[src/rtl/axis_switch_pkg.sv]
// Shared types and helpers for the round-robin packet-locked AXI-Stream switch.
// Arbiter state, TDEST range compare and the cyclic first-requester search.
package axis_switch_pkg;

  localparam int MAX_PORTS = 16;

  typedef enum logic {
    ARB_IDLE   = 1'b0,
    ARB_LOCKED = 1'b1
  } arb_state_e;

  function automatic int clog2(input int n);
    int r;
    r = 0;
    for (int i = 0; i < 31; i++) begin
      if ((1 << i) < n) r = i + 1;
    end
    return r;
  endfunction

  function automatic logic dest_in_range(input logic [63:0] d,
                                         input logic [63:0] lo,
                                         input logic [63:0] hi);
    return (d >= lo) && (d <= hi);
  endfunction

  // Returns {found, index} of the first requester at or after ptr, wrapping at n.
  function automatic logic [4:0] rr_pick(input logic [MAX_PORTS-1:0] req,
                                         input logic [3:0] ptr,
                                         input int n);
    logic [4:0] res;
    int idx;
    res = '0;
    for (int o = 0; o < MAX_PORTS; o++) begin
      idx = int'(ptr) + o;
      if (idx >= n) idx = idx - n;
      if ((o < n) && !res[4] && req[idx[3:0]]) res = {1'b1, idx[3:0]};
    end
    return res;
  endfunction

endpackage

[src/rtl/axis_skid2.sv]
// Two-entry register slice for one switch output; the input side sees only
// "full", so a full-rate stream survives a one-cycle stall without a bubble.
module axis_skid2
  import axis_switch_pkg::*;
#(
  parameter int DATA_WIDTH = 64,
  parameter int ID_WIDTH   = 1,
  parameter int DEST_WIDTH = 1
) (
  input  logic                  aclk,
  input  logic                  aresetn,
  input  logic                  i_valid,
  input  logic [DATA_WIDTH-1:0] i_data,
  input  logic [ID_WIDTH-1:0]   i_id,
  input  logic [DEST_WIDTH-1:0] i_dest,
  input  logic                  i_last,
  output logic                  o_full,
  output logic                  o_valid,
  input  logic                  i_ready,
  output logic [DATA_WIDTH-1:0] o_data,
  output logic [ID_WIDTH-1:0]   o_id,
  output logic [DEST_WIDTH-1:0] o_dest,
  output logic                  o_last
);

  logic [DATA_WIDTH-1:0] r_data [2];
  logic [ID_WIDTH-1:0]   r_id   [2];
  logic [DEST_WIDTH-1:0] r_dest [2];
  logic [1:0]            r_last;
  logic                  r_wr;
  logic                  r_rd;
  logic [1:0]            r_cnt;
  logic                  w_push;
  logic                  w_pop;

  assign w_push  = i_valid && (r_cnt != 2'd2);
  assign w_pop   = (r_cnt != 2'd0) && i_ready;
  assign o_full  = (r_cnt == 2'd2);
  assign o_valid = (r_cnt != 2'd0);
  assign o_data  = r_data[r_rd];
  assign o_id    = r_id[r_rd];
  assign o_dest  = r_dest[r_rd];
  assign o_last  = r_last[r_rd];

  always_ff @(posedge aclk or negedge aresetn) begin
    if (!aresetn) begin
      r_cnt <= 2'd0;
      r_wr  <= 1'b0;
      r_rd  <= 1'b0;
    end else begin
      r_cnt <= r_cnt + {1'b0, w_push} - {1'b0, w_pop};
      if (w_push) r_wr <= ~r_wr;
      if (w_pop)  r_rd <= ~r_rd;
    end
  end

  // Payload storage carries no reset; occupancy alone decides what is visible.
  always_ff @(posedge aclk) begin
    if (w_push) begin
      r_data[r_wr] <= i_data;
      r_id[r_wr]   <= i_id;
      r_dest[r_wr] <= i_dest;
      r_last[r_wr] <= i_last;
    end
  end

endmodule

[src/rtl/axis_switch_rrobin_pkt.sv]
// NSLAVES x NMASTERS AXI-Stream crossbar: per-master round-robin arbiter with
// packet locking, range-based TDEST decode with drop of unroutable packets.
module axis_switch_rrobin_pkt
  import axis_switch_pkg::*;
#(
  parameter int NSLAVES     = 2,
  parameter int NMASTERS    = 2,
  parameter int DATA_WIDTH  = 64,
  parameter int HAS_ID      = 0,
  parameter int HAS_LAST    = 0,
  parameter int HAS_DEST    = 0,
  parameter int ID_WIDTH    = 1,
  parameter int DEST_WIDTH  = 1,
  parameter int DEST_BASE   = 0,
  parameter int DEST_STRIDE = 1,
  parameter int DEST_RANGE  = 0
) (
  input  logic                           aclk,
  input  logic                           aresetn,
  input  logic [NSLAVES-1:0]             s_valid,
  output logic [NSLAVES-1:0]             s_ready,
  input  logic [NSLAVES*DATA_WIDTH-1:0]  s_data,
  input  logic [NSLAVES*ID_WIDTH-1:0]    s_id,
  input  logic [NSLAVES*DEST_WIDTH-1:0]  s_dest,
  input  logic [NSLAVES-1:0]             s_last,
  output logic [NMASTERS-1:0]            m_valid,
  input  logic [NMASTERS-1:0]            m_ready,
  output logic [NMASTERS*DATA_WIDTH-1:0] m_data,
  output logic [NMASTERS*ID_WIDTH-1:0]   m_id,
  output logic [NMASTERS*DEST_WIDTH-1:0] m_dest,
  output logic [NMASTERS-1:0]            m_last,
  output logic [NSLAVES-1:0]             decerr
);

  localparam int CW = DEST_WIDTH + 5;

  logic                  r_en;
  logic [NSLAVES-1:0]    r_drop;
  arb_state_e            r_state     [NMASTERS];
  arb_state_e            w_state_nxt [NMASTERS];
  logic [3:0]            r_gnt       [NMASTERS];
  logic [3:0]            w_gnt_nxt   [NMASTERS];
  logic [3:0]            r_ptr       [NMASTERS];
  logic [3:0]            w_ptr_nxt   [NMASTERS];

  logic [3:0]            w_tgt  [NSLAVES];
  logic [NSLAVES-1:0]    w_hit;
  logic [NSLAVES-1:0]    w_busy;
  logic [NSLAVES-1:0]    w_free;
  logic [NSLAVES-1:0]    w_drop_start;
  logic [NSLAVES-1:0]    w_req  [NMASTERS];

  logic [NMASTERS-1:0]   w_gv;
  logic [3:0]            w_gi   [NMASTERS];
  logic [NMASTERS-1:0]   w_mv;
  logic [DATA_WIDTH-1:0] w_md   [NMASTERS];
  logic [ID_WIDTH-1:0]   w_mi   [NMASTERS];
  logic [DEST_WIDTH-1:0] w_mdst [NMASTERS];
  logic [NMASTERS-1:0]   w_ml;
  logic [NMASTERS-1:0]   w_lastb;
  logic [NMASTERS-1:0]   w_push;
  logic [NMASTERS-1:0]   w_full;

  // Held low from reset assertion until the first clock after release, so no
  // handshake or decode error can appear while the switch is being reset.
  always_ff @(posedge aclk or negedge aresetn) begin
    if (!aresetn) r_en <= 1'b0;
    else          r_en <= 1'b1;
  end

  // Lowest-numbered master whose range holds TDEST wins; widened so no wrap.
  always_comb begin
    logic [CW-1:0] lo;
    logic [CW-1:0] hi;
    lo = '0;
    hi = '0;
    for (int i = 0; i < NSLAVES; i++) begin
      w_hit[i] = 1'b0;
      w_tgt[i] = '0;
      if (HAS_DEST == 0) begin
        w_hit[i] = 1'b1;
      end else begin
        for (int k = NMASTERS - 1; k >= 0; k--) begin
          lo = CW'(DEST_BASE) + CW'(k) * CW'(DEST_STRIDE);
          hi = lo + CW'(DEST_RANGE);
          if (dest_in_range(64'(s_dest[i*DEST_WIDTH +: DEST_WIDTH]), 64'(lo), 64'(hi))) begin
            w_hit[i] = 1'b1;
            w_tgt[i] = 4'(k);
          end
        end
      end
    end
  end

  // A slave mid-packet is owned by exactly one locked master or by the drop path,
  // so only slaves at a packet boundary present a decoded request.
  always_comb begin
    w_busy = '0;
    for (int k = 0; k < NMASTERS; k++) begin
      for (int i = 0; i < NSLAVES; i++) begin
        if ((r_state[k] == ARB_LOCKED) && (r_gnt[k] == 4'(i))) w_busy[i] = 1'b1;
      end
    end
  end

  assign w_free       = s_valid & ~w_busy & ~r_drop & {NSLAVES{r_en}};
  assign w_drop_start = w_free & ~w_hit;
  assign decerr       = w_drop_start;

  always_comb begin
    for (int k = 0; k < NMASTERS; k++) begin
      for (int i = 0; i < NSLAVES; i++) begin
        w_req[k][i] = w_free[i] && w_hit[i] && (w_tgt[i] == 4'(k));
      end
    end
  end

  always_ff @(posedge aclk or negedge aresetn) begin
    if (!aresetn) begin
      for (int k = 0; k < NMASTERS; k++) begin
        r_state[k] <= ARB_IDLE;
        r_gnt[k]   <= '0;
        r_ptr[k]   <= '0;
      end
    end else begin
      for (int k = 0; k < NMASTERS; k++) begin
        r_state[k] <= w_state_nxt[k];
        r_gnt[k]   <= w_gnt_nxt[k];
        r_ptr[k]   <= w_ptr_nxt[k];
      end
    end
  end

  // Pointer moves one past the releasing slave so it becomes lowest priority.
  always_comb begin
    for (int k = 0; k < NMASTERS; k++) begin
      w_state_nxt[k] = r_state[k];
      w_gnt_nxt[k]   = r_gnt[k];
      w_ptr_nxt[k]   = r_ptr[k];
      if (w_push[k] && w_lastb[k]) begin
        w_state_nxt[k] = ARB_IDLE;
        w_ptr_nxt[k]   = (w_gi[k] == 4'(NSLAVES - 1)) ? 4'd0 : w_gi[k] + 4'd1;
      end else if (w_push[k] && (r_state[k] == ARB_IDLE)) begin
        w_state_nxt[k] = ARB_LOCKED;
        w_gnt_nxt[k]   = w_gi[k];
      end
    end
  end

  always_comb begin
    logic [4:0] pick;
    pick = '0;
    for (int k = 0; k < NMASTERS; k++) begin
      pick = rr_pick(MAX_PORTS'(w_req[k]), r_ptr[k], NSLAVES);
      if (r_state[k] == ARB_LOCKED) begin
        w_gv[k] = 1'b1;
        w_gi[k] = r_gnt[k];
      end else begin
        w_gv[k] = pick[4];
        w_gi[k] = pick[3:0];
      end
      w_mv[k]   = 1'b0;
      w_md[k]   = '0;
      w_mi[k]   = '0;
      w_mdst[k] = '0;
      w_ml[k]   = 1'b0;
      for (int i = 0; i < NSLAVES; i++) begin
        if (w_gi[k] == 4'(i)) begin
          w_mv[k]   = s_valid[i];
          w_md[k]   = s_data[i*DATA_WIDTH +: DATA_WIDTH];
          w_mi[k]   = (HAS_ID != 0) ? s_id[i*ID_WIDTH +: ID_WIDTH] : '0;
          w_mdst[k] = s_dest[i*DEST_WIDTH +: DEST_WIDTH];
          w_ml[k]   = s_last[i];
        end
      end
      w_lastb[k] = (HAS_LAST != 0) ? w_ml[k] : 1'b1;
      w_push[k]  = w_gv[k] && w_mv[k] && !w_full[k] && r_en;
    end
  end

  always_comb begin
    for (int i = 0; i < NSLAVES; i++) begin
      s_ready[i] = w_drop_start[i] || (r_drop[i] && r_en);
      for (int k = 0; k < NMASTERS; k++) begin
        if (w_gv[k] && (w_gi[k] == 4'(i)) && !w_full[k] && r_en) s_ready[i] = 1'b1;
      end
    end
  end

  // Unroutable packets are swallowed up to and including their last beat.
  always_ff @(posedge aclk or negedge aresetn) begin
    if (!aresetn) begin
      r_drop <= '0;
    end else begin
      for (int i = 0; i < NSLAVES; i++) begin
        if (w_drop_start[i]) begin
          r_drop[i] <= (HAS_LAST != 0) && !s_last[i];
        end else if (r_drop[i] && s_valid[i] && s_last[i]) begin
          r_drop[i] <= 1'b0;
        end
      end
    end
  end

  for (genvar g = 0; g < NMASTERS; g++) begin : g_skid
    axis_skid2 #(
      .DATA_WIDTH (DATA_WIDTH),
      .ID_WIDTH   (ID_WIDTH),
      .DEST_WIDTH (DEST_WIDTH)
    ) u_skid (
      .aclk    (aclk),
      .aresetn (aresetn),
      .i_valid (w_push[g]),
      .i_data  (w_md[g]),
      .i_id    (w_mi[g]),
      .i_dest  (w_mdst[g]),
      .i_last  (w_lastb[g]),
      .o_full  (w_full[g]),
      .o_valid (m_valid[g]),
      .i_ready (m_ready[g]),
      .o_data  (m_data[g*DATA_WIDTH +: DATA_WIDTH]),
      .o_id    (m_id[g*ID_WIDTH +: ID_WIDTH]),
      .o_dest  (m_dest[g*DEST_WIDTH +: DEST_WIDTH]),
      .o_last  (m_last[g])
    );
  end

endmodule

[config.mk]
export PLATFORM = asap7
export DESIGN_NAME = axis_switch_rrobin_pkt
export DESIGN_NICKNAME = d
export VERILOG_FILES = /design/src/rtl/axis_switch_pkg.sv /design/src/rtl/axis_skid2.sv /design/src/rtl/axis_switch_rrobin_pkt.sv
export SDC_FILE = /design/constraint.sdc
export NUM_CORES = 1
export LEC_CHECK = 0
export BUFFER_PORTS_ARGS = -buffer_cell BUFx2_ASAP7_75t_R
export CAP_MARGIN = 5
export CORE_MARGIN = 1.2
export CORE_UTILIZATION = 34
export CORNER = TC
export CTS_BUF_LIST = BUFx8_ASAP7_75t_R BUFx16f_ASAP7_75t_R
export CTS_CLUSTER_DIAMETER = 40
export DETAILED_ROUTE_END_ITERATION = 6
export PLACE_DENSITY = 0.65
export SLEW_MARGIN = 30
export SYNTH_ARGS = -nofsm -noshare
export SYNTH_HDL_FRONTEND = slang
export SYNTH_SLANG_ARGS = --single-unit
[constraint.sdc]
# times in ps, capacitances in fF
create_clock -name aclk -period 305 [get_ports aclk]
set_input_delay 15.25 -clock aclk [delete_from_list [all_inputs] [get_ports aclk]]
set_output_delay 15.25 -clock aclk [all_outputs]
set_load 0.5 [all_outputs]
; ---- Word level (Yosys, flattened, before mapping)
; Memories as Yosys holds them, arrays and structs flattened.
; Index checks and enable logic that the tools add are counted.
[totals]
regBits = 31
latch_bits = 0
ramBits = 260
romBits = 32
in_bits = 140
out_inout_bits = 140
word_cells = 170
memories = 6
[op_classes]
add_sub_neg = 12
n_mul = 0
div = 0
magnitude_cmp = 14
n_eq_ne = 8
n_shift = 0
muxes = 56
bitwise = 13
n_reduce_logical = 46
[mem_list]
columns = memory, words, word_bits, read_ports, rd_clocked_by_memory_dff, write_ports, line_no
row1 = g_skid[0].u_skid.r_data, 2, 64, 1, 0, 1, axis_skid2.sv:26  ; logic [DATA_WIDTH-1:0] r_data [2];
row2 = g_skid[1].u_skid.r_data, 2, 64, 1, 0, 1, axis_skid2.sv:26
row3 = (name not given), 16, 1, 1, 0, 0, axis_switch_pkg.sv:37  ; if ((o < n) && !res[4] && req[idx[3:0]]) res = {1'b1, idx[3:0]};
row4 = (name not given), 16, 1, 1, 0, 0, axis_switch_pkg.sv:37
row5 = g_skid[0].u_skid.r_dest, 2, 1, 1, 0, 1, axis_skid2.sv:28  ; logic [DEST_WIDTH-1:0] r_dest [2];
row6 = g_skid[1].u_skid.r_dest, 2, 1, 1, 0, 1, axis_skid2.sv:28
[ops]
columns = op, n
row1 = $mux W64, 4
row2 = $mux W1, 36
row3 = $logic_and A1 B1 Y1, 32
row4 = $mux W4, 8
row5 = $lt A4 B5 Y1 const B, 4
row6 = $mux W5, 4
row7 = $eq A4 B1 Y1 const B, 4
row8 = $logic_not A4 Y1, 4
row9 = $sub A4 B2 Y4 const B, 4
row10 = $add A4 B1 Y5 const B, 2
row11 = $ge A5 B2 Y1 const B, 2
row12 = $add A4 B1 Y4 const B, 2
row13 = $bmux W1 S4, 2
row14 = $ge A4 B2 Y1 const B, 2
row15 = $lt A1 B2 Y1 const B, 4
row16 = $not A1 Y1, 8
row17 = $reduce_bool A2 Y1, 4
row18 = $add A2 B1 Y2, 2
row19 = $and A2 B2 Y2, 2
row20 = $eq A2 B2 Y1 const B, 2
row21 = $logic_not A1 Y1, 4
row22 = $ne A2 B2 Y1 const B, 2
row23 = $or A2 B2 Y2, 2
row24 = $reduce_and A2 Y1, 2
row25 = 4 further kinds, 7

; ---- Depth between registers and ports, before layout
; Gate-level depths: netlist of run 1.
[logic_depth]
word_depth = 23
ltp_mapped = 8

; ---- Cells and area by module
; A second synthesis of run 1 with hierarchy kept.
[unflattened]
hier_cells = 1605
area_unflattened_um2 = 204.047
[modules_own_cells]
columns = mod, instances, cells_each, area_each_um2, seq_area_each_um2
row1 = axis_skid2, 2, 676, 89.098, 40.591
row2 = axis_switch_rrobin_pkt, 1, 253, 25.850, 2.274

; ---- Least setup slack after synthesis of run 1
; No wires, ideal clock.
[synth_path]
path_kind = register to register
from = register r_state[0] (netlist bit)
to = memory g_skid[0].u_skid.r_data[0][29]
arrival_time_ps = 268.7
slack_ps = 18.9
stages_incl_launch_ff = 9
path_cell_list = DFFASRHQNx1 OA211x2 NOR3x2 OR4x1 BUFx3 BUFx12f BUFx12f NAND2x1 OA21x2
[synth_via]
elab_chain_len = 21
[synth_lines]
columns = item, line_no
row1 = start: declaration, axis_switch_rrobin_pkt.sv:39  ; arb_state_e r_state [NMASTERS];
row2 = start signal: indexed assignment, axis_switch_rrobin_pkt.sv:127  ; r_state[k] <= w_state_nxt[k];
row3 = $logic_and A1 B1 Y1, axis_switch_rrobin_pkt.sv:101  ; if ((r_state[k] == ARB_LOCKED) && (r_gnt[k] == 4'(i))) w_busy[i] = 1'b1;
row4 = $mux W1, axis_switch_rrobin_pkt.sv:101
row5 = $not A2 Y2 *, axis_switch_rrobin_pkt.sv:106  ; assign w_free = s_valid & ~w_busy & ~r_drop & {NSLAVES{r_en}};
row6 = $and A2 B2 Y2 * (2 in series), axis_switch_rrobin_pkt.sv:106
row7 = $bmux W1 S4, axis_switch_pkg.sv:37
row8 = $mux W1 (not written as such), axis_switch_pkg.sv:37
row9 = $mux W5, axis_switch_pkg.sv:37
row10 = $logic_not A1 Y1, axis_switch_pkg.sv:37
row11 = $logic_and A1 B1 Y1, axis_switch_pkg.sv:37
row12 = $mux W5 *, axis_switch_pkg.sv:37
row13 = $mux W4, axis_switch_rrobin_pkt.sv:155  ; if (r_state[k] == ARB_LOCKED) begin
row14 = $logic_not A4 Y1, axis_switch_rrobin_pkt.sv:168  ; if (w_gi[k] == 4'(i)) begin
row15 = $mux W1 (2 in series), axis_switch_rrobin_pkt.sv:168
row16 = $logic_and A1 B1 Y1 (3 in series), axis_switch_rrobin_pkt.sv:177  ; w_push[k] = w_gv[k] && w_mv[k] && !w_full[k] && r_en;
row17 = $logic_and A1 B1 Y1, axis_skid2.sv:36  ; assign w_push = i_valid && (r_cnt != 2'd2);
row18 = $mux W1, axis_skid2.sv:59  ; if (w_push) begin
row19 = $mux W1, --
row20 = end: declaration, axis_skid2.sv:26
; Mark *: on every way between the ends. The rest lies on a longest branch, timed or not. The select of a mux whose other input is x is not followed.

; ---- Worst setup path in the final report of run 1
[layout_path]
from = register r_state[0] (netlist bit)
to = memory g_skid[1].u_skid.r_data[1][48]
[layout_via]
elab_chain_len = 10
[layout_lines]
columns = item, line_no
row1 = $mux W4, axis_switch_rrobin_pkt.sv:155
row2 = $logic_not A4 Y1, axis_switch_rrobin_pkt.sv:168
row3 = $mux W1 (2 in series), axis_switch_rrobin_pkt.sv:168
row4 = $logic_and A1 B1 Y1 (3 in series), axis_switch_rrobin_pkt.sv:177
row5 = $logic_and A1 B1 Y1, axis_skid2.sv:36
row6 = $mux W1, axis_skid2.sv:59
row7 = $mux W1 (not written as such), axis_skid2.sv:60  ; r_data[r_wr] <= i_data;
row8 = end: declaration, axis_skid2.sv:26
; Several ways; a longest one is shown, not always the timed one.

==> impl.org, run 1 <==
** Logic synthesis
- For this run, the leading register cell type out of synthesis is DFFHQNx1.
- Dominant cell by count in the synthesized netlist :: NAND2x1
- Synthesis inferred between 200 and 300 register bits.
- In the synthesized netlist, the number of instances is approximately 1500.
- After synthesis, the most frequently instantiated cells are NAND2x1 (270), DFFHQNx1 (264), OA21x2 (264).
- The number of different library cells used by synthesis comes to 30.
- Top cell type's share of synthesized area :: between 40% and 50%
- Leading area contributor after synthesis :: DFFHQNx1
- For this run, the number of Yosys warnings is 1.
- Dividing the synthesized area by the synthesized cell count gives around 0.13 um^2.
- The mapped netlist covers ~190 um^2.
- Sequential cell area fraction in the yosys report :: 43.4%
- Cell types with the largest area share after synthesis :: DFFHQNx1 (41%), OA21x2 (14%), NAND2x1 (12%)
- For this run, asynchronously set or reset flops after synthesis account for 5.04%.

** Setup path
- Launching element type of the critical path :: flop
- Data on the critical path is required at its endpoint by approximately 380 ps.
- The critical path is of the reg -> reg type.
- At the worst endpoint, the arrival time is about 410 ps.
- Along the worst path, the maximum fanout reaches 63.
- Element type at the critical path end :: flop

** Floorplan
- The core region is 547 um^2.
- In this run the core area contains 86 standard-cell rows.
- The floorplan step set the die height to 26.0 um.
- The die covers approximately 680 um^2.
- Die width :: 26.0 um
- 280 I/O pins were placed.
- Starting utilization of the core area :: a little over a third

** Timing
- Count of pins over their slew limit :: 0
- Setup-violating endpoint count in the final report :: 217
- In the post-route analysis, the smallest setup slack over all paths is -22.4 ps.
- Measured against its own limit, the worst slew margin works out to about 44%.
- For this run, the top clock speed supported by timing is between 3000 and 4000 MHz.
- The smallest clock period supported by the final layout is computed as 327 ps.
- Of the available clock period, the critical path in the final layout requires 107%.
- Summed over all failing endpoints, the final setup total negative slack is -2046 ps.
- Unrepaired setup endpoints after global routing :: yes
- The count of final hold-check violations came to 0.
- At the pin with the least slew margin, the transition time is approximately 180 ps.
- For the final database, setup skew stands at 7.14 ps.

** Layout
- Proportion of layout cells with a drive suffix above 1 :: between 50 and 60%
- Compared with the post-synthesis result, the final layout area differs by 37.2%.
- 0 antenna diodes ended up in the layout.
- For this run, the post-layout net count is between 2000 and 2500.

** Routing
- Once detail routing completed, the nets flagged for antenna violations numbered 0.
- Detailed Routing Iterations Pass 1 :: 4
- Via density per instance :: ~6.7
- DRC marker count from the first detailed-route iteration :: approximately 240
- Count of vias placed by the detailed router :: between 15000 and 20000
- Detailed Route WL :: roughly 5300 um
- Detailed-route DRC error count :: 0
- After detailed routing, the average wire length per cell comes to approximately 2.3 um.

** Outcome
- Run status :: finished, violations left
- Violated checks :: negative setup slack

** GRT
- For this run, global-route usage on M3 was measured as between 10% and 20%.
- GR Util M4 :: under 10%
- The via count of the first global-routing pass came to 14400.
- Remaining global-route overflow :: 0
- Global routing used under 10% of the available tracks.
- The first global-routing pass estimated roughly 7600 um of wire.
- Global Route M2 Usage :: 20.8%
- GRT Max-Usage Layer :: M2
- Pin count of the biggest net entering global routing :: 64

** Place
- Timing analysis after detailed placement gives a worst setup slack of about 1.4 ps.
- Placed wire-length estimate :: roughly 3300 um
- The congestion estimate from routability-driven global placement came to between 0.5 and 0.6.
- Input and output buffers added on the ports amount to roughly 270.

** Power and ir drop
- Maximum VDD drop :: around 0.0064 V
- The share of total power dissipated in combinational logic is 50.4%.
- Internal portion of total power :: about 4.4 mW
- Share of power burned in the clock network :: about an eighth
- Power Density :: ~25000 nW/um^2
- In this run, flip-flops and latches consume between 30 and 40% of the power.
- Leakage power summed over all cells :: approximately 240 nW
- In this run switching power makes up 32.4% of total power.
- For this design the total switching power over the nets is between 2 and 2.5 mW.

** Job
- Max-cap violations in this run came to 0.

** Clock tree
- In this run the deepest clock path goes through 3 buffers.
- Number of buffers inserted during clock tree synthesis :: 17
- Clock latency on the worst-skew pair :: about 86 ps
- CTS tree :: built
- The tree is rooted in a BUFx8.
- H-tree Lvls :: 1
- Clock sink count :: approximately 280
- Clock-pin slew was measured on the worst setup and hold paths at 17 ps.

** Worst hold path
- Hold/Removal Path Class :: in -> reg
power by group through the flow:
| stage | Combinational (mW) | Clock, mW | Sequential (mW) |
|---|---|---|---|
| after floorplan | 1.96 | 0 | 2.38 |
| after global placement | 2.62 | 0 | 2.40 |
| after detailed placement | 2.63 | 0 | 2.41 |
| after CTS | 2.88 | 0.792 | 2.37 |
| after global routing | 3.44 | 0.825 | 2.46 |
| final | 3.27 | 0.783 | 2.43 |
stage by stage:
step / cell area (um^2) / utilization (%) / cells / total power [mW] / hold WS (ps)
after floorplan: 190 / - / 1531 / 4.34 / -5.91
after global placement: 212 / 38.8 / 1920 / 5.02 / 25.3
after detailed placement: 212 / 38.8 / 1920 / 5.04 / 25.0
after CTS: 246 / 45.0 / 2277 / 6.05 / 0.0165
after global routing: 260 / 47.6 / 2308 / 6.73 / 0.210
final: 260 / 47.6 / 2308 / 6.49 / 3.09
critical path: stages, from the launching register on:
cell	delay, ps
DFFASRHQNx1	61
BUFx3	22
BUFx3	18
NOR2x1	12
OA211x2	47
BUFx8	37
AND3x1	46
AO21x1	25
registers in the layout, summed over array words and instances (netlist names):
register / cells
g_skid.u_skid.r_cnt: 4
g_skid.u_skid.r_data: 256
g_skid.u_skid.r_dest: 4
g_skid.u_skid.r_last: 4
g_skid.u_skid.r_rd: 2
g_skid.u_skid.r_wr: 2
r_en: 1
r_ptr: 3
r_state: 2
repair_timing:
action                     4_1_cts  5_1_grt
pin swaps                        7       42
setup buffers                   22       18
hold buffers                   293        1
gates cloned                    14       20
gates resized for setup         59      241
setup endpoints to repair      130      263
hold endpoints to repair       282        1
worst paths after layout:
kind                       cells past startpoint                            startpoint                                        to  slack, ps
min                                            5                            s_data[25]  g_skid[1].u_skid.r_data[0][25]$_DFFE_PP_          3
min reg2reg                                    1  g_skid[0].u_skid.r_last[1]$_DFFE_PP_      g_skid[0].u_skid.r_last[1]$_DFFE_PP_         51
min in group asynchronous                      6                               aresetn       g_skid[0].u_skid.r_cnt[1]$_DFF_PN0_         11
max                                            7                r_state[0]$_DFFE_PN0P_  g_skid[1].u_skid.r_data[1][48]$_DFFE_PP_        -22
max reg2reg                                    7                r_state[0]$_DFFE_PN0P_  g_skid[1].u_skid.r_data[1][48]$_DFFE_PP_        -22
max in group asynchronous                      6                               aresetn         g_skid[1].u_skid.r_wr$_DFFE_PN0P_        267
cells by family after synthesis:
kind of cell | after synthesis | share of synthesized area (%)
AO/OA/AOI/OAI | 474 | 24.1
XOR/XNOR | 6 | 0.507
flip-flops | 278 | 43.4
other | 2 | 0.0461
AND/OR/NAND/NOR | 490 | 22.8
buffers and inverters | 264 | 9.12
cell usage in the layout (no fill, tap or decap), types with 15 or more instances in the layout:
master      n
NOR2x1     71
TIEHIx1    15
OA21x2    264
DFFHQNx1  264
AO21x1    202
NAND2x2    95
BUFx6f     30
INVx1     145
BUFx3      94
AND3x1     67
AND2x2     70
NAND2x1   175
BUFx2     507
BUFx16f    15
BUFx12f    44
per-layer routing:
layer | up-vias | wire (um)
M1 | 6055 | -
M2 | 8334 | 2080
M3 | 943 | 2460
M4 | 228 | 503
M5 | 0 | 246
M6 | 0 | 0
M7 | - | 0
area by class of cell:
class | instances | area [um^2]
Clock buffer | 20 | 5.69
Fill cell | 2541 | 286
Tie cell | 19 | 0.831
Clock inverter | 8 | 0.467
Inverter | 144 | 6.33
Multi-Input combinational cell | 970 | 95.9
Tap cell | 172 | 5.02
Sequential cell | 278 | 82.3
Timing Repair Buffer | 697 | 63.8
(Power assumes the default switching activity.)
==> run 2, diff against run 1 <==
- SETUP_SLACK_MARGIN: not set -> 50.0
==> impl.org, run 2 (synthesis gave the netlist of run 1 again) <==
** Routing
- For this run, design rule violations remaining after detail routing come to 0.
- Count of vias placed by the detailed router :: around 16000
- Dividing the detail-routed via count by the number of cells gives ~7.
- Number of nets still failing antenna checks after routing :: 0
- For this block, the initial DRC count from the detailed router was ~250.
- The final layout contains routed wiring with a total length of 5980 um.
- WL per Instance :: 2.50 um
- The first TritonRoute pass finished after 4 iterations.

** GRT
- The via count of the first global-routing pass is 15000.
- Remaining global-route overflow :: 0
- Pin count of the biggest net entering global routing :: 63
- Wire length of the first global-routing pass :: about 8000 um
- Global-route usage over all layers :: about a tenth

** Outcome
- Violated checks :: negative setup slack
- Run status :: finished, violations left

** Floorplan
- Measured along the x axis, the die boundary spans 26.0 um.
- For this configuration, the core starts out at a cell density of a little over a third.
- The die covers just under 700 um^2.
- Number of placement rows :: 86
- Number of I/O pins :: 280
- Core Box Area :: 547 um^2
- Die Y :: approximately 26 um

** Setup path
- Delay of the slowest cell on the worst path :: ~66 ps
- Traced cell by cell, the critical path runs through BUFx3, OA211x2, NOR3x2, OR4x2, BUFx12f, BUFx12f, NAND2x2, OA21x2.
- In this run the worst setup path begins at r_state[0]$_DFFE_PN0P_.
- Cell seen most often among critical-path stages :: BUFx12f
- The worst register-to-register path begins at r_state[0]$_DFFE_PN0P_.
- Cell at the slowest stage of the critical path :: OR4x2
- For the worst setup path, the data required time is roughly 380 ps.
- Worst setup path class :: reg -> reg
- Element type at the critical path end :: flop
- Max FO, Critical Path :: 7
- STA classifies the critical path startpoint as a flop.
- Data arrival time of the critical path :: between 300 and 400 ps

** Worst hold path
- Hold/Removal Path Class :: in -> reg
- In this run the most critical hold path is launched from s_data[15].

** Clock tree
- After clock tree synthesis, the clock-pin slew on the worst setup and hold paths is between 15 and 20 ps.
- The tree is rooted in a BUFx8.
- Number of buffers on the longest clock path :: 3
- CTS built an H-tree with a depth of 1.
- CTS tree :: built
- Clock sink count :: 278
- Number of buffers inserted during clock tree synthesis :: 16
- The clock reaches the later pin of the worst-skew pair after approximately 85 ps.

** Timing
- Unrepaired setup endpoints after global routing :: yes
- Subtracting the final worst setup slack from the clock period gives approximately 320 ps.
- The final-report max-slew violation count was 0.
- Once routing completed, OpenROAD measured the worst setup slack at -19.5 ps.
- Actual transition at the worst max-transition pin :: roughly 110 ps
- Dividing the final minimum period by the clock period gives 106%.
- For the final database, setup skew stands at 6.37 ps.
- The count of final hold-check violations was 0.
- Relative slew slack :: between 60% and 70%
- Setup-violating endpoint count in the final report :: about 190
- Setup total negative slack on the finished layout was measured at -1858 ps.
- Timing would allow up to ~3100 MHz.

** Place
- Routability-driven placement finished with a final weighted congestion of 0.553.
- Timing analysis after detailed placement gives a worst setup slack of roughly 2.4 ps.
- The HPWL after detailed placement is around 3200 um.
- Port buffering added ~270 buffers.

** Layout
- Area growth from synthesis to layout :: 51.0%
- 0 antenna diodes ended up in the layout.
- The register with the most flip-flops in the layout has approximately 260 of them.
- Nets@finish :: roughly 2300
- Commonest cells after routing, fill and taps aside :: BUFx2 (484), OA21x2 (264), DFFHQNx1 (264), NAND2x2 (211), AO21x1 (202)
- Leaving out fill and tap cells, the most frequent cell in the layout is BUFx2.
- Register bank with the most flops :: g_skid.u_skid.r_data
- Proportion of layout cells with a drive suffix above 1 :: between 60% and 70%

** Power and ir drop
- Power Density :: roughly 24000 nW/um^2
- Leakage power summed over all cells :: around 290 nW
- Maximum VDD drop :: about 0.0065 V

** Job
- Max-cap violations in this run came to 0.
## run 2: critical path: cells and delay by family, from the launching register on
family	cells	cell delay, ps
compound gates	2	56
simple gates	3	100
buf+inv	3	80
flops	1	60
## run 2: path summary, 6_finish.rpt
kind,end,slack (ps),cells after the start
max,g_skid[0].u_skid.r_data[0][36]$_DFFE_PP_,-19,8
min,g_skid[1].u_skid.r_data[0][15]$_DFFE_PP_,5,5
max reg2reg,g_skid[0].u_skid.r_data[0][36]$_DFFE_PP_,-19,8
min reg2reg,g_skid[0].u_skid.r_last[1]$_DFFE_PP_,54,1
max in group asynchronous,g_skid[1].u_skid.r_wr$_DFFE_PN0P_,267,6
min in group asynchronous,g_skid[1].u_skid.r_cnt[1]$_DFF_PN0_,13,6
## run 2: cell type report
cell class              count  area, um^2
fillers                  2436         260
multi-input cells         970         107
flip-flops and latches    278        82.3
repair buffers            779        79.3
inverters                 144        6.33
clock buffers              19        5.51
well taps                 172        5.02
tie cells                  19       0.831
clock inverters             9       0.510
## run 2: routing by layer
| layer | track usage, % | up-vias | wire length, um |
|---|---|---|---|
| M7 | 0 | - | 0 |
| M6 | 0 | 0 | 0 |
| M5 | 2.21 | 0 | 231 |
| M4 | 2.33 | 204 | 620 |
| M3 | 19.0 | 1107 | 2910 |
| M2 | 21.7 | 8804 | 2220 |
| M1 | - | 6217 | - |
## run 2: through the flow
step / instance area [um^2] / instances / utilization, % / hold slack [ps] / power (mW)
floorplan: 194 / 1531 / - / -5.91 / 4.41
global placement: 214 / 1918 / 39.2 / 24.7 / 5.09
detailed placement: 214 / 1918 / 39.2 / 24.8 / 5.11
CTS: 262 / 2319 / 48.0 / 0.0338 / 6.55
global route: 286 / 2390 / 52.4 / 0.359 / 7.23
finish: 286 / 2390 / 52.4 / 5.14 / 7.00
## run 2: repair_timing
| item | in CTS | in global routing |
|---|---|---|
| hold endpoints to repair | 282 | 1 |
| setup endpoints to repair | 399 | 403 |
| pin swaps | 38 | 100 |
| cloned | 32 | 37 |
| resized for setup | 288 | 341 |
| setup buffers | 25 | 33 |
| hold buffers | 316 | 1 |
## run 2: power by group
group / switching, mW / internal [mW] / total, mW
Combinational: 1.44 / 2.24 / 3.68
Sequential: 0.526 / 2.02 / 2.55
Clock: 0.383 / 0.389 / 0.772
Total: 2.35 / 4.65 / 7.00
==> run 3, diff against run 2 <==
- CAP_MARGIN: 5 -> not set
- PLACE_DENSITY: 0.65 -> not set
==> impl.org, run 3 (synthesis gave the netlist of run 1 again) <==
** Outcome
- The flow ran to the end, but the final reports show violations.
- The checks that failed: negative setup slack.

** Setup path
- The worst setup path is launched from a flop.
- Required time worst endpoint :: 375 ps
- The critical path is of the reg -> reg type.
- Delay of the slowest cell on the worst path :: 60 ps
- Of all nets on the critical path, the largest fanout is 8.
- On the critical path, the stage with the largest delay is an instance of DFFASRHQNx1.
- Cell seen most often among critical-path stages :: BUFx3
- Critical Path, Cell by Cell :: BUFx3, OA211x2, NOR3x2, BUFx3, OR4x2, BUFx6f, BUFx12f, NAND2x2, OA21x2
- Data arrival time of the critical path :: around 400 ps
- STA classifies the critical path endpoint as a flop.

** Timing
- Derived from the worst setup path, the maximum achievable clock frequency is between 3000 and 4000 MHz.
- Final min period :: 331 ps
- Unrepaired setup endpoints after global routing :: yes
- In the post-route analysis, the smallest setup slack over all paths is -26.3 ps.
- For the final routed database, the setup TNS stands at -2169 ps.
- Setup-violating endpoint count in the final report :: roughly 160
- The count of final hold-check violations is 0.
- Relative slew slack :: approximately 58%
- Actual transition at the worst max-transition pin :: between 100 and 150 ps
- Count of pins over their slew limit :: 0
- Worst Hold Slack :: approximately 5.2 ps
- Dividing the final minimum period by the clock period gives 109%.
- Fin Clk Skew :: ~6 ps

** Floorplan
- The total area inside the core boundary comes to about 550 um^2.
- The die is approximately 26 um wide.
- The initialized floorplan defines 86 standard-cell rows.
- Number of I/O pins :: between 200 and 300
- Die Y :: between 20 and 30 um
- Die ar. :: roughly 680 um^2
- The initial utilization of the core area, before any placement, comes to 34.7%.

** Layout
- Nets@finish :: ~2300
- Max FFs per register :: between 200 and 300
- Utilization after layout :: 52.3%
- The sequential cells in the finished layout cover a total of 82.3 um^2.
- After the flow finishes, the layout carries non-filler instances totaling 2368.
- Proportion of layout cells with a drive suffix above 1 :: roughly 64%
- The library cell used most frequently in the layout, excluding fill and tap cells, is BUFx2.
- Total area of multi-input combinational cells :: ~110 um^2
- The filler cells instantiated in the layout total roughly 2600.
- Area growth from synthesis to layout :: 50.7%
- In the layout the commonest cells are BUFx2 (437), OA21x2 (264), DFFHQNx1 (264), NAND2x2 (215), AO21x1 (202).
- The register with the most flip-flops in the final layout is g_skid.u_skid.r_data.
- The repair_antennas step left the layout with diodes totalling 0.

** Clock tree
- Clock latency on the worst-skew pair :: approximately 85 ps
- Number of buffers inserted during clock tree synthesis :: 17
- CTS tree :: built
- H-tree Lvls :: 1
- In this run the deepest clock path goes through 3 buffers.
- CTS saw 278 sinks.
- Buffer type at the clock tree root :: BUFx8
- Clock-pin slew was measured on the worst setup and hold paths at 16 ps.

** Routing
- Dividing the detail-routed via count by the number of cells gives 6.72.
- The detail route stage leaves a number of antenna-violating nets equal to 0.
- Detailed Routing Iterations Pass 1 :: 4
- In the routed design, unresolved DRC markers number 0.
- DRC marker count from the first detailed-route iteration :: roughly 240
- Count of vias placed by the detailed router :: roughly 16000
- Wires add up to 5820 um.
- WL per Instance :: between 2 and 2.5 um

** Power and ir drop
- Internal portion of total power :: 4.78 mW
- The clock network is responsible for 10.7% of the overall power.
- Maximum VDD drop :: around 0.0076 V
- Per report_power, the combinational group accounts for a little over half of the total.
- Power consumption :: roughly 7.2 mW
- Leakage power summed over all cells :: around 290 nW
- Power spread over the standard cell area amounts to 25000 nW/um^2.
- Power dissipated by switching net loads :: around 2.4 mW
- Portion of total power attributed to sequential cells :: a little over a third
- Share of total power consumed by net switching :: about a third

** Place
- The congestion estimate from routability-driven global placement came to approximately 0.55.
- Placed wire-length estimate :: 3220 um
- DP Cell Count :: ~1900
- Count of input and output buffers :: between 200 and 300

** GRT
- The via count of the first global-routing pass was 14900.
- The first global-routing pass estimated 8200 um of wire.
- Remaining global-route overflow :: 0
- Entering global routing, the biggest net connects 52 pins.
- Global-route usage over all layers :: a little under a tenth

** Worst hold path
- The path class of the tightest hold or removal check is in -> reg.

** Job
- Across the run, the number of max-cap violations was 0.
[run 3: power by group through the flow]
| stage | logic (mW) | registers, mW | clock network (mW) |
|---|---|---|---|
| 6_report | 3.84 | 2.55 | 0.767 |
| 5_1_grt | 4.00 | 2.58 | 0.806 |
| 4_1_cts | 3.65 | 2.50 | 0.773 |
| 3_5_place_dp | 2.68 | 2.44 | 0 |
| 3_3_place_gp | 2.67 | 2.44 | 0 |
| 2_1_floorplan | 2.00 | 2.41 | 0 |
[run 3: routing by layer]
metal | vias up | wire [um] | track usage [%]
M7 | - | 0 | 0
M6 | 0 | 0 | 0
M5 | 0 | 235 | 2.20
M4 | 208 | 485 | 2.16
M3 | 874 | 2810 | 19.2
M2 | 8656 | 2290 | 22.7
M1 | 6173 | - | -
[run 3: worst max-delay path, delay by kind of cell (launching register included)]
kind | cells | cell delay [ps]
buf+inv | 4 | 103
simple gates | 3 | 85
flops | 1 | 60
compound gates | 2 | 55
[run 3: final timing paths]
check,start,slack (ps),cells after the start,endpoint
max,r_state[0]$_DFFE_PN0P_,-26,9,g_skid[0].u_skid.r_data[1][35]$_DFFE_PP_
min,s_data[6],5,5,g_skid[1].u_skid.r_data[0][6]$_DFFE_PP_
max reg2reg,r_state[0]$_DFFE_PN0P_,-26,9,g_skid[0].u_skid.r_data[1][35]$_DFFE_PP_
min reg2reg,g_skid[0].u_skid.r_last[1]$_DFFE_PP_,54,1,g_skid[0].u_skid.r_last[1]$_DFFE_PP_
max in group asynchronous,aresetn,266,6,g_skid[0].u_skid.r_cnt[0]$_DFF_PN0_
min in group asynchronous,aresetn,14,6,r_en$_DFF_PN0_
[run 3: what timing repair did]
| item | in CTS | in global routing |
|---|---|---|
| pin swaps | 90 | 58 |
| resized for setup | 410 | 207 |
| setup endpoints to repair | 400 | 407 |
| hold endpoints to repair | 282 | 1 |
| hold buffers | 298 | 1 |
| setup buffers | 31 | 27 |
| gates cloned | 41 | 21 |
[run 3: cell type report]
class | count | area share, %
timing repair buffer | 756 | 27.7
clock inverter | 10 | 0.209
inverter | 144 | 2.21
tie | 19 | 0.291
sequential | 278 | 28.8
multi-input combinational | 970 | 37.2
clock buffer | 19 | 1.88
tap | 172 | 1.75
[run 3: stage by stage]
stage	setup WS [ps]	area (um^2)
floorplan	19.2	194
global placement	1.57	215
detailed placement	-2.37	215
CTS	-23.1	270
global route	-31.9	286
finish	-26.3	286
